File: src/rtl/leitor_fila.sv
// leitor_fila: read-side controller for the 8-entry byte queue.
// Issues single-cycle dequeue pulses while the queue reports data, captures
// the byte after the queue's fixed dequeue latency and offers it downstream
// on a valid/ready handshake. Consecutive requests are spaced by MIN_GAP
// cycles so the queue is idle and its lagging length report is current.
//
// Optional build macro LEITOR_CHECK_EN adds a sticky err output that flags
// a length report which failed to drop by one after a dequeue.
module leitor_fila #(
  parameter int DEQ_LAT = 2,
  parameter int MIN_GAP = 5
) (
  input  logic       clk_10KHz,
  input  logic       reset,
  input  logic [7:0] fila_data_in,
  input  logic [7:0] fila_len_in,
  output logic       fila_dequeue_out,
  input  logic       drain_en,
  output logic [7:0] out_data,
  output logic       out_valid,
  input  logic       out_ready,
  output logic [7:0] rd_count,
`ifdef LEITOR_CHECK_EN
  output logic       busy,
  output logic       err
`else
  output logic       busy
`endif
);

  localparam int LAT_W = (DEQ_LAT > 1) ? $clog2(DEQ_LAT) : 1;
  localparam int GAP_W = $clog2(MIN_GAP + 1);

  localparam logic [LAT_W-1:0] LAT_LAST = LAT_W'(DEQ_LAT - 1);
  localparam logic [LAT_W-1:0] LAT_ONE  = LAT_W'(1);
  localparam logic [GAP_W-1:0] GAP_MAX  = GAP_W'(MIN_GAP);
  localparam logic [GAP_W-1:0] GAP_REQ  = GAP_W'(MIN_GAP - 1);
  localparam logic [GAP_W-1:0] GAP_ONE  = GAP_W'(1);

  typedef enum logic [1:0] {IDLE, REQ, WAIT, HOLD} state_t;

  state_t           state;
  logic [LAT_W-1:0] lat_cnt;
  logic [GAP_W-1:0] gap_cnt;
  logic             req_ok;

`ifdef LEITOR_CHECK_EN
  logic [7:0]       len_snap;
  logic [7:0]       len_expect;
  logic             len_bad;
`endif

  // Request qualification. The gap counter holds the cycles elapsed since
  // the last request cycle, so a request decided now lands one cycle later;
  // testing against MIN_GAP-1 puts request-to-request spacing at MIN_GAP.
  always_comb begin
    req_ok = drain_en && (fila_len_in != 8'd0) && !out_valid &&
             (gap_cnt >= GAP_REQ);
  end

`ifdef LEITOR_CHECK_EN
  // Length after a dequeue should be one below the snapshot; growth from
  // concurrent enqueues is tolerated unless it exactly cancels the dequeue.
  always_comb begin
    len_expect = len_snap - 8'd1;
    len_bad    = (fila_len_in < len_expect) || (fila_len_in == len_snap);
  end
`endif

  // Read sequencer: request, wait out the dequeue latency, hold the byte
  // until downstream takes it. All outputs are registered here.
  always_ff @(posedge clk_10KHz or posedge reset) begin
    if (reset) begin
      state            <= IDLE;
      fila_dequeue_out <= 1'b0;
      out_data         <= 8'd0;
      out_valid        <= 1'b0;
      rd_count         <= 8'd0;
      busy             <= 1'b0;
      lat_cnt          <= '0;
      gap_cnt          <= GAP_MAX;
`ifdef LEITOR_CHECK_EN
      len_snap         <= 8'd0;
      err              <= 1'b0;
`endif
    end else begin
      fila_dequeue_out <= 1'b0;

      if (gap_cnt < GAP_MAX)
        gap_cnt <= gap_cnt + GAP_ONE;

`ifdef LEITOR_CHECK_EN
      // The counter is about to reach MIN_GAP: the length report now
      // reflects the last dequeue.
      if (gap_cnt == GAP_REQ && len_bad)
        err <= 1'b1;
`endif

      case (state)
        IDLE: begin
          if (req_ok) begin
            state            <= REQ;
            fila_dequeue_out <= 1'b1;
            busy             <= 1'b1;
            gap_cnt          <= '0;
          end
        end
        REQ: begin
          state   <= WAIT;
          lat_cnt <= '0;
`ifdef LEITOR_CHECK_EN
          len_snap <= fila_len_in;
`endif
        end
        WAIT: begin
          if (lat_cnt == LAT_LAST) begin
            out_data  <= fila_data_in;
            out_valid <= 1'b1;
            state     <= HOLD;
          end else begin
            lat_cnt <= lat_cnt + LAT_ONE;
          end
        end
        HOLD: begin
          // Returning to IDLE first keeps a request out of the consume cycle.
          if (out_ready) begin
            out_valid <= 1'b0;
            rd_count  <= rd_count + 8'd1;
            busy      <= 1'b0;
            state     <= IDLE;
          end
        end
        default: begin
          state <= IDLE;
          busy  <= 1'b0;
        end
      endcase
    end
  end

endmodule

File: config.mk
export PLATFORM = ihp-sg13g2
export DESIGN_NAME = leitor_fila
export DESIGN_NICKNAME = d
export VERILOG_FILES = /design/src/rtl/leitor_fila.sv
export SDC_FILE = /design/constraint.sdc
export NUM_CORES = 1
export LEC_CHECK = 0
export BUFFER_PORTS_ARGS = -buffer_cell sg13g2_buf_2
export CORE_MARGIN = 35
export CORE_UTILIZATION = 35
export DETAILED_ROUTE_END_ITERATION = 10
export GPL_TIMING_DRIVEN = 0
export PLACE_DENSITY = 0.69
export SETUP_SLACK_MARGIN = 0.05
export SLEW_MARGIN = 20
export SYNTH_ARGS = -nofsm -noshare
export SYNTH_HDL_FRONTEND = slang
export SYNTH_SLANG_ARGS = --single-unit
File: constraint.sdc
create_clock -name clk_10KHz -period 1.4 [get_ports clk_10KHz]
set_clock_uncertainty 0.15 [all_clocks]
set_input_delay 0.14 -clock clk_10KHz [delete_from_list [all_inputs] [get_ports clk_10KHz]]
set_output_delay 0.14 -clock clk_10KHz [all_outputs]
set_load 0.05 [all_outputs]
Yosys cells after proc, flatten, opt, wreduce, memory -nomap -nowiden
Index checks and enable logic that the tools add are counted.
{"block": "word_totals", "inputBits": 20, "reg_bits": 25}
{"block": "op_classes", "eq_ne": 6, "order_cmp": 2, "addsub": 3, "reduce_logical": 14, "mux": 16}
{"cell": "3-bit two-way mux", "count": 3}
{"cell": "3-bit AND reduction", "count": 3}
{"cell": "8-bit by 1-bit adder with 8-bit output (second input constant)", "count": 1}
{"cell": "2-bit case mux with 4 select lines", "count": 1}
{"cell": "8-bit nonzero test", "count": 1}
{"cell": "1-bit two-way mux", "count": 6}
{"cell": "2-bit two-way mux", "count": 3}
{"cell": "2-bit != test (second input constant)", "count": 3}
{"cell": "1-bit case mux with 2 select lines", "count": 3}
{"cell": "2-bit nonzero test", "count": 3}
{"cell": "2-bit equality test (second input constant)", "count": 2}
{"cell": "2-bit AND reduction", "count": 2}
{"cell": "3-bit by 1-bit adder with 3-bit output (second input constant)", "count": 1}
{"cell": "3-bit >= comparator (second input constant)", "count": 1}
{"cell": "1-bit logical AND", "count": 3}
{"cell": "3-bit less-than comparator (second input constant)", "count": 1}
{"cell": "2-bit by 1-bit equality test with 1-bit output (second input constant)", "count": 1}
{"cell": "2-bit logical NOT", "count": 1}
{"cell": "1-bit adder (second input constant)", "count": 1}
{"cell": "1-bit logical NOT", "count": 1}

Depth between registers and ports, before layout
Gate-level depths: netlist of run 1.
{"block": "depth", "depth_word": 6, "depth_mapped": 4}

Worst setup path after synthesis of run 1
OpenSTA, ideal clock, no wires.
{"block": "synth_path", "path_kind": "register -> register", "from": "register rd_count[0]", "to": "register rd_count[7]", "path_stages_with_launch": 4, "arrival_time_ns": 0.881, "t_required_ns": 1.121, "setup_slack_ns": 0.240, "cell_sequence": "dfrbpq_1 nand3_1 nor4_2 xor2_1"}
{"block": "synth_via", "elab_chain_len": 1}
{"item": "from (decl)", "line_no": "22", "rtl": "output logic [7:0] rd_count,"}
{"item": "from (signal assigned)", "line_no": "128", "rtl": "rd_count <= rd_count + 8'd1;"}
{"item": "8-bit by 1-bit adder with 8-bit output", "line_no": "128"}
Every way passes these cells.
A chain may end at the register's enable or synchronous reset.

Worst setup path in the final report of run 1
{"block": "layout_path", "from": "input fila_len_in[5]", "to": "register gap_cnt[1]"}
{"block": "layout_via", "elab_chain_len": 6}
{"item": "from (decl)", "line_no": "16", "rtl": "input logic [7:0] fila_len_in,"}
{"item": "8-bit nonzero test", "line_no": "57", "rtl": "req_ok = drain_en && (fila_len_in != 8'd0) && !out_valid &&"}
{"item": "1-bit logical AND (3 in a row)", "line_no": "57"}
{"item": "3-bit two-way mux", "line_no": "101", "rtl": "if (req_ok) begin"}
{"item": "3-bit two-way mux", "line_no": "99", "rtl": "case (state)"}
{"item": "to (signal assigned)", "line_no": "90", "rtl": "gap_cnt <= gap_cnt + GAP_ONE;"}
{"item": "to (decl)", "line_no": "44", "rtl": "logic [GAP_W-1:0] gap_cnt;"}
Every way passes these cells.

==> run summary, run 1 <==
via count: 793
commonest non-fill, non-tap cells in the layout: buf_2, dfrbpq_1, dlygate4sd3_1
Ports: 39
number of max-cap violations: 0
Area Growth Syn to Fin: 35.80%
pins over their fanout limit: 0
sequential fraction of the synthesis area: 64.10%
Die W: 143.9 µm
Die Area: 20700 µm²
Multi-input gate area: 667.7 µm²
Pins Over Slew Limit: 0
commonest non-fill, non-tap cell in the layout: buf_2
final-report setup violation count: 0
Initial DRT Pass Iterations: 4
Setup Crit Path Kind: in2reg
H-tree levels: 2
vias per inst: 5.252
Mapped Area: 1911 µm²
Nets: 170
Synth area leader: dfrbpq_1
1st-iter DRT viols: 18
number of fillers in the final layout: 289
worst skew pair latency: 190 ps
Max FO, Critical Path: 2
syn_area_per_cell: 21.96 µm²
CP Data Required Time: 1330 ps
Startpoint Class: primary input
Routed Antenna Nets: 0
CTS Buffer Depth: 2
Clock transition at path regs: 50 ps
CP Data Arrival Time: 1220 ps
Root Buffer: buf_4
register area: 1225 µm²
slew margin rel.: 89.75%
Yosys cell types: 20
largest net degree at the start of global routing: 9
Min Hold Slack: 25.03 ps
syn nets: 107
antenna fix cells: 0
synth warn: 1
register bit total from synthesis: 25
grt ovf: 0
Leak: 165.8 nW
Die Ht: 143.9 µm
Worst-Margin Slew: 257.0 ps
HP Class: in2reg
final hold violation count: 0
WL/cell: 28.29 µm
period utilization: 92.82%
cells taking the most area after synthesis: dfrbpq_1, mux2_1, xnor2_1, o21ai_1, nand2_1
core area: 4997 µm²
final WL: 4.272 mm
Residual DRC: 0
vias in the first global route: 895
Main synth FF type: dfrbpq_1
share of the synthesized area in the top cell type: 64.10%
DP HPWL: 3.384 mm
share of cells above drive strength 1: 31.13%
Final Non-Filler Cells: 151
Worst VDD drop: 6.909 mV
P per Cell Area: 1070 nW/µm²
CP Capture Type: flop
placed insts: 131
initial antenna violation count: 0
first-pass GRT wire length: 6.163 mm
status: completed
post-CTS setup buffer count: 0
GPL Wtd Cong: 0.5539
final setup TNS: 0 ps
Num CTS Buffers: 5
Initial Utilization: 38.24%
Util after Layout: 51.92%
fin crit period: 1299 ps
RSZ-0062 raised after global routing: no
Post-Syn Instances: 87
Pwr Total: 2.776 mW
GRT Overall Usage: 2.882%
TritonCTS clock tree: built
# rows: 18
PortBufs: 38
Fmax achieved: 769.6 MHz
CTS sink count: 25
n_taps: 0
## layer usage
metal	track usage [%]	wire, µm	vias up
Metal5	0	0	-
Metal4	0	13	0
Metal3	5.332	2156	4
Metal2	6.272	2103	342
Metal1	-	-	447
## logic make-up after synthesis
logic type	share of synthesized area, %
AND/OR/NAND/NOR	15.48
buffers and inverters	1.519
AO/OA/AOI/OAI	4.463
flip-flops	64.10
XOR/XNOR	6.838
multiplexers	7.597
## state kept, by name, indices dropped and copies added, names as in the netlist
| register | cells |
|---|---|
| rd_count | 8 |
| lat_cnt | 1 |
| busy | 1 |
| state | 2 |
| out_valid | 1 |
| fila_dequeue_out | 1 |
| out_data | 8 |
| gap_cnt | 3 |
## final timing paths
kind	start	endpoint	slack [ps]	depth (start not counted)
hold / removal	out_ready	state[0]$_DFFE_PP0P_	30	4
setup / recovery	fila_len_in[5]	gap_cnt[1]$_DFF_PP0_	100	6
setup reg to reg	state[1]$_DFFE_PP0P_	out_data[4]$_DFFE_PP0P_	290	4
hold reg to reg	rd_count[7]$_DFFE_PP0P_	rd_count[7]$_DFFE_PP0P_	130	1
min in group asynchronous	reset	state[0]$_DFFE_PP0P_	250	4
max in group asynchronous	reset	out_data[0]$_DFFE_PP0P_	720	4
## layout make-up
type / count / area share, %
repair buffers: 56 / 22.52
plain buffers: 1 / 0.2797
multi-input cells: 57 / 25.73
inverters: 4 / 0.8392
clock buffers: 5 / 2.797
clock inverters: 3 / 0.6294
flip-flops and latches: 25 / 47.20
## per-stage QoR
step / instance area (µm²) / worst slack (ps)
after floorplan: 1911 / 240.5
after CTS: 2584 / 118.9
final: 2595 / 100.6
after global routing: 2595 / 54.12
after global placement: 2255 / 259.5
after detailed placement: 2299 / 301.4
## synth_stat cells, drive strengths merged (2+ instances only)
cell,count
nor2b,2
xnor2,6
nor2,7
xor2,3
nor4,4
o21ai,6
nor3,2
nand3,5
inv,4
a21oi,2
dfrbpq,25
and3,2
nand2,7
mux2,8
## critical path: stages
cell and delay [ps]:
dlygate4sd3_1 360, buf_2 70, nor4_1 120, dlygate4sd3_1 420, nand2_1 50, a21oi_1 60
## repair_timing
| action | 4_1_cts | 5_1_grt |
|---|---|---|
| endpoints found under the setup margin | 0 | 1 |
| hold buffers | 12 | 0 |
| resized for setup | 0 | 1 |
| hold endpoints to repair | 9 | 0 |
## report_power, final
| group | internal, mW | switching (mW) |
|---|---|---|
| combinational | 0.363 | 0.620 |
| sequential | 1.37 | 0.133 |
| clock | 0.138 | 0.153 |
| total | 1.87 | 0.906 |
No activity file was read; power rests on OpenSTA's default activity.
==> run 2: changes to the inputs <==
Settings changed: ABC_AREA set to 1.
==> run summary, run 2 <==
status: completed
Main synth FF type: dfrbpq_1
CP Data Required Time: 1320 ps
P per Cell Area: 1080 nW/µm²
HP Class: in2reg
H-tree levels: 2
CTS Buffer Depth: 2
Die Area: 20760 µm²
first-pass GRT wire length: 6.019 mm
Pins Over Slew Limit: 0
worst skew pair latency: 190 ps
Worst-Margin Slew: 228.0 ps
grt ovf: 0
placed insts: 138
Metal4 Wirelength: 7 µm
Mapped Area: 1921 µm²
antenna fix cells: 0
Ports: 39
GRT Overall Usage: 2.680%
pins over their fanout limit: 0
Fmax achieved: 864.0 MHz
worst-case reg-to-reg path depth: 6
post-cts gate resize count: 0
sequential fraction of the synthesis area: 63.74%
Metal3 routed WL: 1.787 mm
synth warn: 1
core area: 5030 µm²
Nets: 173
number of max-cap violations: 0
final WL: 4.121 mm
Max FO, Critical Path: 8
register bit total from synthesis: 25
synth cell count leaders: dfrbpq_1, nor2_1, inv_1
final-report setup violation count: 0
Leak: 172.0 nW
fin crit period: 1157 ps
Residual DRC: 0
Initial DRT Pass Iterations: 3
Worst VDD drop: 4.117 mV
RSZ-0062 raised after global routing: no
CP Capture Type: flop
syn_area_per_cell: 20.23 µm²
share of the synthesized area in the top cell type: 63.74%
vias in the first global route: 834
slew margin rel.: 90.91%
Area Growth Syn to Fin: 31.26%
final hold violation count: 0
post-CTS setup buffer count: 0
Final Non-Filler Cells: 154
1st-iter DRT viols: 41
Routed Antenna Nets: 0
commonest non-fill, non-tap cell in the layout: buf_2
PortBufs: 38
Synth area leader: dfrbpq_1
CP Data Arrival Time: 1080 ps
via count: 784
TritonCTS clock tree: built
Initial Utilization: 38.20%
GPL Wtd Cong: 0.5281
initial antenna violation count: 0
Die W: 144.1 µm
Die Ht: 144.1 µm
top-count cell post-synth: dfrbpq_1
Metal2 WL: 2.326 mm
Hold Path Stages: 3
vias per inst: 5.091
n_taps: 0
Yosys cell types: 20
final setup TNS: 0 ps
DP HPWL: 3.406 mm
Setup Crit Path Kind: reg2reg
share of cells above drive strength 1: 32.47%
CTS Hold Buffers Added: 8
Root Buffer: buf_4
syn nets: 115
Post-Syn Instances: 95
Clock transition at path regs: 40 ps
Startpoint Class: flop
# rows: 18
largest net degree at the start of global routing: 9
WL/cell: 26.76 µm
period utilization: 82.67%
cells taking the most area after synthesis: dfrbpq_1, mux2_1, nor2_1, xnor2_1, nand2_1
CTS sink count: 25
commonest non-fill, non-tap cells in the layout: buf_2, dfrbpq_1, inv_1
Num CTS Buffers: 5
Regs by FF count: out_data (8), rd_count (8), gap_cnt (3)
run 2: cell count changes after synthesis, sizes merged, moves of 4 or more:
cell,before,now
nor4,4,0
nor2,7,12
o21ai,6,2
inv,4,11
nand2,7,11
run 2: area by class of cell:
| class | instances | area [µm²] |
|---|---|---|
| inverter | 11 | 59.88 |
| clock buffer | 5 | 72.58 |
| multi-input combinational | 58 | 627.8 |
| clock inverter | 3 | 16.33 |
| sequential | 25 | 1225 |
| timing repair buffer | 51 | 511.7 |
| fill | 289 | 2508 |
| buffer | 1 | 9.072 |
run 2: final timing paths:
check                                   startpoint                          to  slack, ps
setup reg to reg              state[1]$_DFFE_PP0P_     out_data[7]$_DFFE_PP0P_        240
min in group asynchronous                    reset     out_data[5]$_DFFE_PP0P_        140
setup / recovery              state[1]$_DFFE_PP0P_     out_data[7]$_DFFE_PP0P_        240
hold reg to reg            rd_count[7]$_DFFE_PP0P_     rd_count[7]$_DFFE_PP0P_        150
hold / removal                            drain_en  fila_dequeue_out$_DFF_PP0_          5
max in group asynchronous                    reset        state[1]$_DFFE_PP0P_        660
run 2: kinds of logic (layout without fill, tap and decap cells):
kind of cell	count (synthesis)	after routing	share of synthesized area (%)
muxes	8	8	7.554
buffers and inverters	12	71	3.588
xor gates and xnor gates	7	7	5.288
DFF	25	25	63.74
AOI/OAI and AO/OA	8	8	4.155
and+or+nand+nor	35	35	15.68
run 2: critical path, stage by stage (launching register included):
cell,delay (ps)
dfrbpq_1,220
inv_1,70
nor2_1,100
nand2_1,60
buf_2,100
buf_1,180
mux2_1,180
run 2: stage by stage:
stage               hold slack, ps  setup WS [ps]  area (µm²)  power [mW]  utilization, %
global route                 18.42          163.8        2522       2.865           50.14
CTS                          3.702          238.7        2522       2.762           50.14
finish                       4.780          242.6        2522       2.723           50.14
detailed placement           141.5          289.2        2302       2.455           45.78
global placement             131.1          262.0        2266       2.423           45.06
floorplan                    111.8          304.8        1921       2.161               -
run 2: power breakdown:
part           switching, mW  internal, mW
sequential             0.121          1.37
combinational          0.588         0.358
clock                  0.149         0.138
run 2: per-layer routing:
layer | vias up | share of wire [%] | global-route usage [%]
Metal5 | - | 0 | 0
Metal4 | 0 | 0.17 | 0
Metal3 | 2 | 43 | 4.455
Metal2 | 341 | 56 | 6.470
Metal1 | 441 | - | -
==> run 3: changes to the inputs <==
Settings changed: PLACE_DENSITY 0.69 to 0.72.
Clock period 1.4 ns to 0.9 ns, I/O delays scaled along.
==> run summary, run 3 (synthesized netlist as in run 2, its figures left out) <==
sw frac: 31.65%
worst skew pair latency: 190 ps
CP Data Arrival Time: 930 ps
Die Ht: 144.1 µm
n_taps: 0
Ports: 39
1st-iter DRT viols: 42
Area Growth Syn to Fin: 45.23%
# rows: 18
Sw Pwr: 1.469 mW
Hold Path Stages: 3
Worst VDD drop: 13.85 mV
Max FO, Critical Path: 6
reg2reg end: rd_count[6]$_DFFE_PP0P_
Reg power frac: 51.0%
CTS Hold Buffers Added: 9
dpl cell area: 2339 µm²
GRT Overall Usage: 2.930%
RSZ-0062 raised after global routing: yes
TritonCTS clock tree: built
Critical-path top delay cell: dfrbpq_2
antenna fix cells: 0
grt ovf: 0
final-report setup violation count: 20
Fmax achieved: 981.7 MHz
initial antenna violation count: 0
Initial DRT Pass Iterations: 4
PortBufs: 38
vias per inst: 5.135
pre-CTS setup slack: -253.4 ps
status: finished, violations left
H-tree levels: 2
CTS sink count: 25
fin crit period: 1019 ps
period utilization: 113.2%
core area: 5030 µm²
Die Area: 20760 µm²
Die W: 144.1 µm
CTS Buffer Depth: 2
first-pass GRT wire length: 6.602 mm
Cell Int Power: 3.172 mW
setup ws final: -118.7 ps
WL/cell: 26.75 µm
largest net degree at the start of global routing: 9
GPL Wtd Cong: 0.5383
R2R Setup Slk: -120 ps
commonest non-fill, non-tap cells in the layout: buf_2, dfrbpq_1, buf_1
most used cell, CP: nor2b_2
Root Buffer: buf_4
Num CTS Buffers: 5
vias in the first global route: 917
worst min-delay path endpoint: fila_dequeue_out$_DFF_PP0_
Clock transition at path regs: 50 ps
DP HPWL: 3.581 mm
share of cells above drive strength 1: 41.52%
Setup Crit Path Kind: reg2reg
number of max-cap violations: 0
CP Capture Type: flop
pins over their fanout limit: 0
P per Cell Area: 1663 nW/µm²
Residual DRC: 0
RR Startpoint: state[0]$_DFFE_PP0P_
final WL: 4.575 mm
slew margin rel.: 90.50%
hold_sp: drain_en
Startpoint Class: flop
Regs by FF count: out_data (8), rd_count (8), gap_cnt (3)
CP Data Required Time: 820 ps
final hold violation count: 1
Min Hold Slack: -62.06 ps
HP Class: in2reg
CP Cell Sequence: nand2_2 > nor2b_2 > nand3_1 > nor2b_2 > xor2_1
number of fillers in the final layout: 275
Finished Cell Area: 2791 µm²
Pins Over Slew Limit: 0
worst-case reg-to-reg path depth: 5
Leak: 160.6 nW
Routed Antenna Nets: 0
Nets: 190
Largest stage delay, worst path: 210 ps
failing checks: hold timing, setup timing
Comb power frac: 39.2%
Worst-Margin Slew: 238.1 ps
Initial Utilization: 38.20%
clock power share: 9.8%
via count: 878
commonest non-fill, non-tap cell in the layout: buf_2
==> run 3: area by class of cell <==
type	count	area [µm²]	area share, %
Buffer	1	23.59	0.8453
Clock buffer	5	72.58	2.601
Clock inverter	3	16.33	0.5852
Inverter	11	67.13	2.406
Multi-Input combinational cell	58	653.2	23.41
Sequential cell	25	1237	44.34
Timing Repair Buffer	68	720.3	25.81
==> run 3: routing by layer <==
| layer | wire length, µm | vias to the layer above | GRT usage [%] |
|---|---|---|---|
| Metal1 | - | 475 | - |
| Metal2 | 2286 | 393 | 6.969 |
| Metal3 | 2208 | 10 | 4.950 |
| Metal4 | 79 | 0 | 0 |
| Metal5 | 0 | - | 0 |
==> run 3: worst max path at each step <==
stage	slack (ps)	endpoint	startpoint	cells after the start
finish	-120	rd_count[6]$_DFFE_PP0P_	state[0]$_DFFE_PP0P_	5
global route	-200	rd_count[6]$_DFFE_PP0P_	state[1]$_DFFE_PP0P_	5
CTS	-130	rd_count[6]$_DFFE_PP0P_	state[0]$_DFFE_PP0P_	5
detailed placement	-250	out_data[1]$_DFFE_PP0P_	state[1]$_DFFE_PP0P_	6
global placement	-130	rd_count[6]$_DFFE_PP0P_	state[0]$_DFFE_PP0P_	5
floorplan	-70	rd_count[7]$_DFFE_PP0P_	rd_count[2]$_DFFE_PP0P_	6
==> run 3: worst max-delay path: cells and delay by family, from the launching register on <==
kind / cells / cell delay, ps
simple gates: 4 / 410
flops: 1 / 210
xor+xnor: 1 / 120
==> run 3: per-stage QoR <==
stage               setup TNS (ps)  power, mW  utilization (%)  std cells
floorplan                   -203.4      3.429                -         95
global placement            -540.9      3.834            45.78        133
detailed placement           -2933      3.917            46.50        138
CTS                          -1700      4.638            54.62        168
global route                 -2812      4.844            55.48        171
finish                       -1592      4.641            55.48        171
==> run 3: repair_timing <==
item                                    CTS  global route
endpoints found under the hold margin    11             1
endpoints found under the setup margin   20            28
resized for setup                        11             4
setup buffers                            13             4
pin swaps                                 5             6
==> run 3: power by group through the flow <==
| stage | Combinational (mW) | Sequential, mW | Clock [mW] |
|---|---|---|---|
| floorplan | 0.547 | 2.88 | 0 |
| global placement | 1.46 | 2.37 | 0 |
| detailed placement | 1.53 | 2.39 | 0 |
| CTS | 1.81 | 2.37 | 0.460 |
| global route | 1.94 | 2.40 | 0.500 |
| finish | 1.82 | 2.37 | 0.457 |
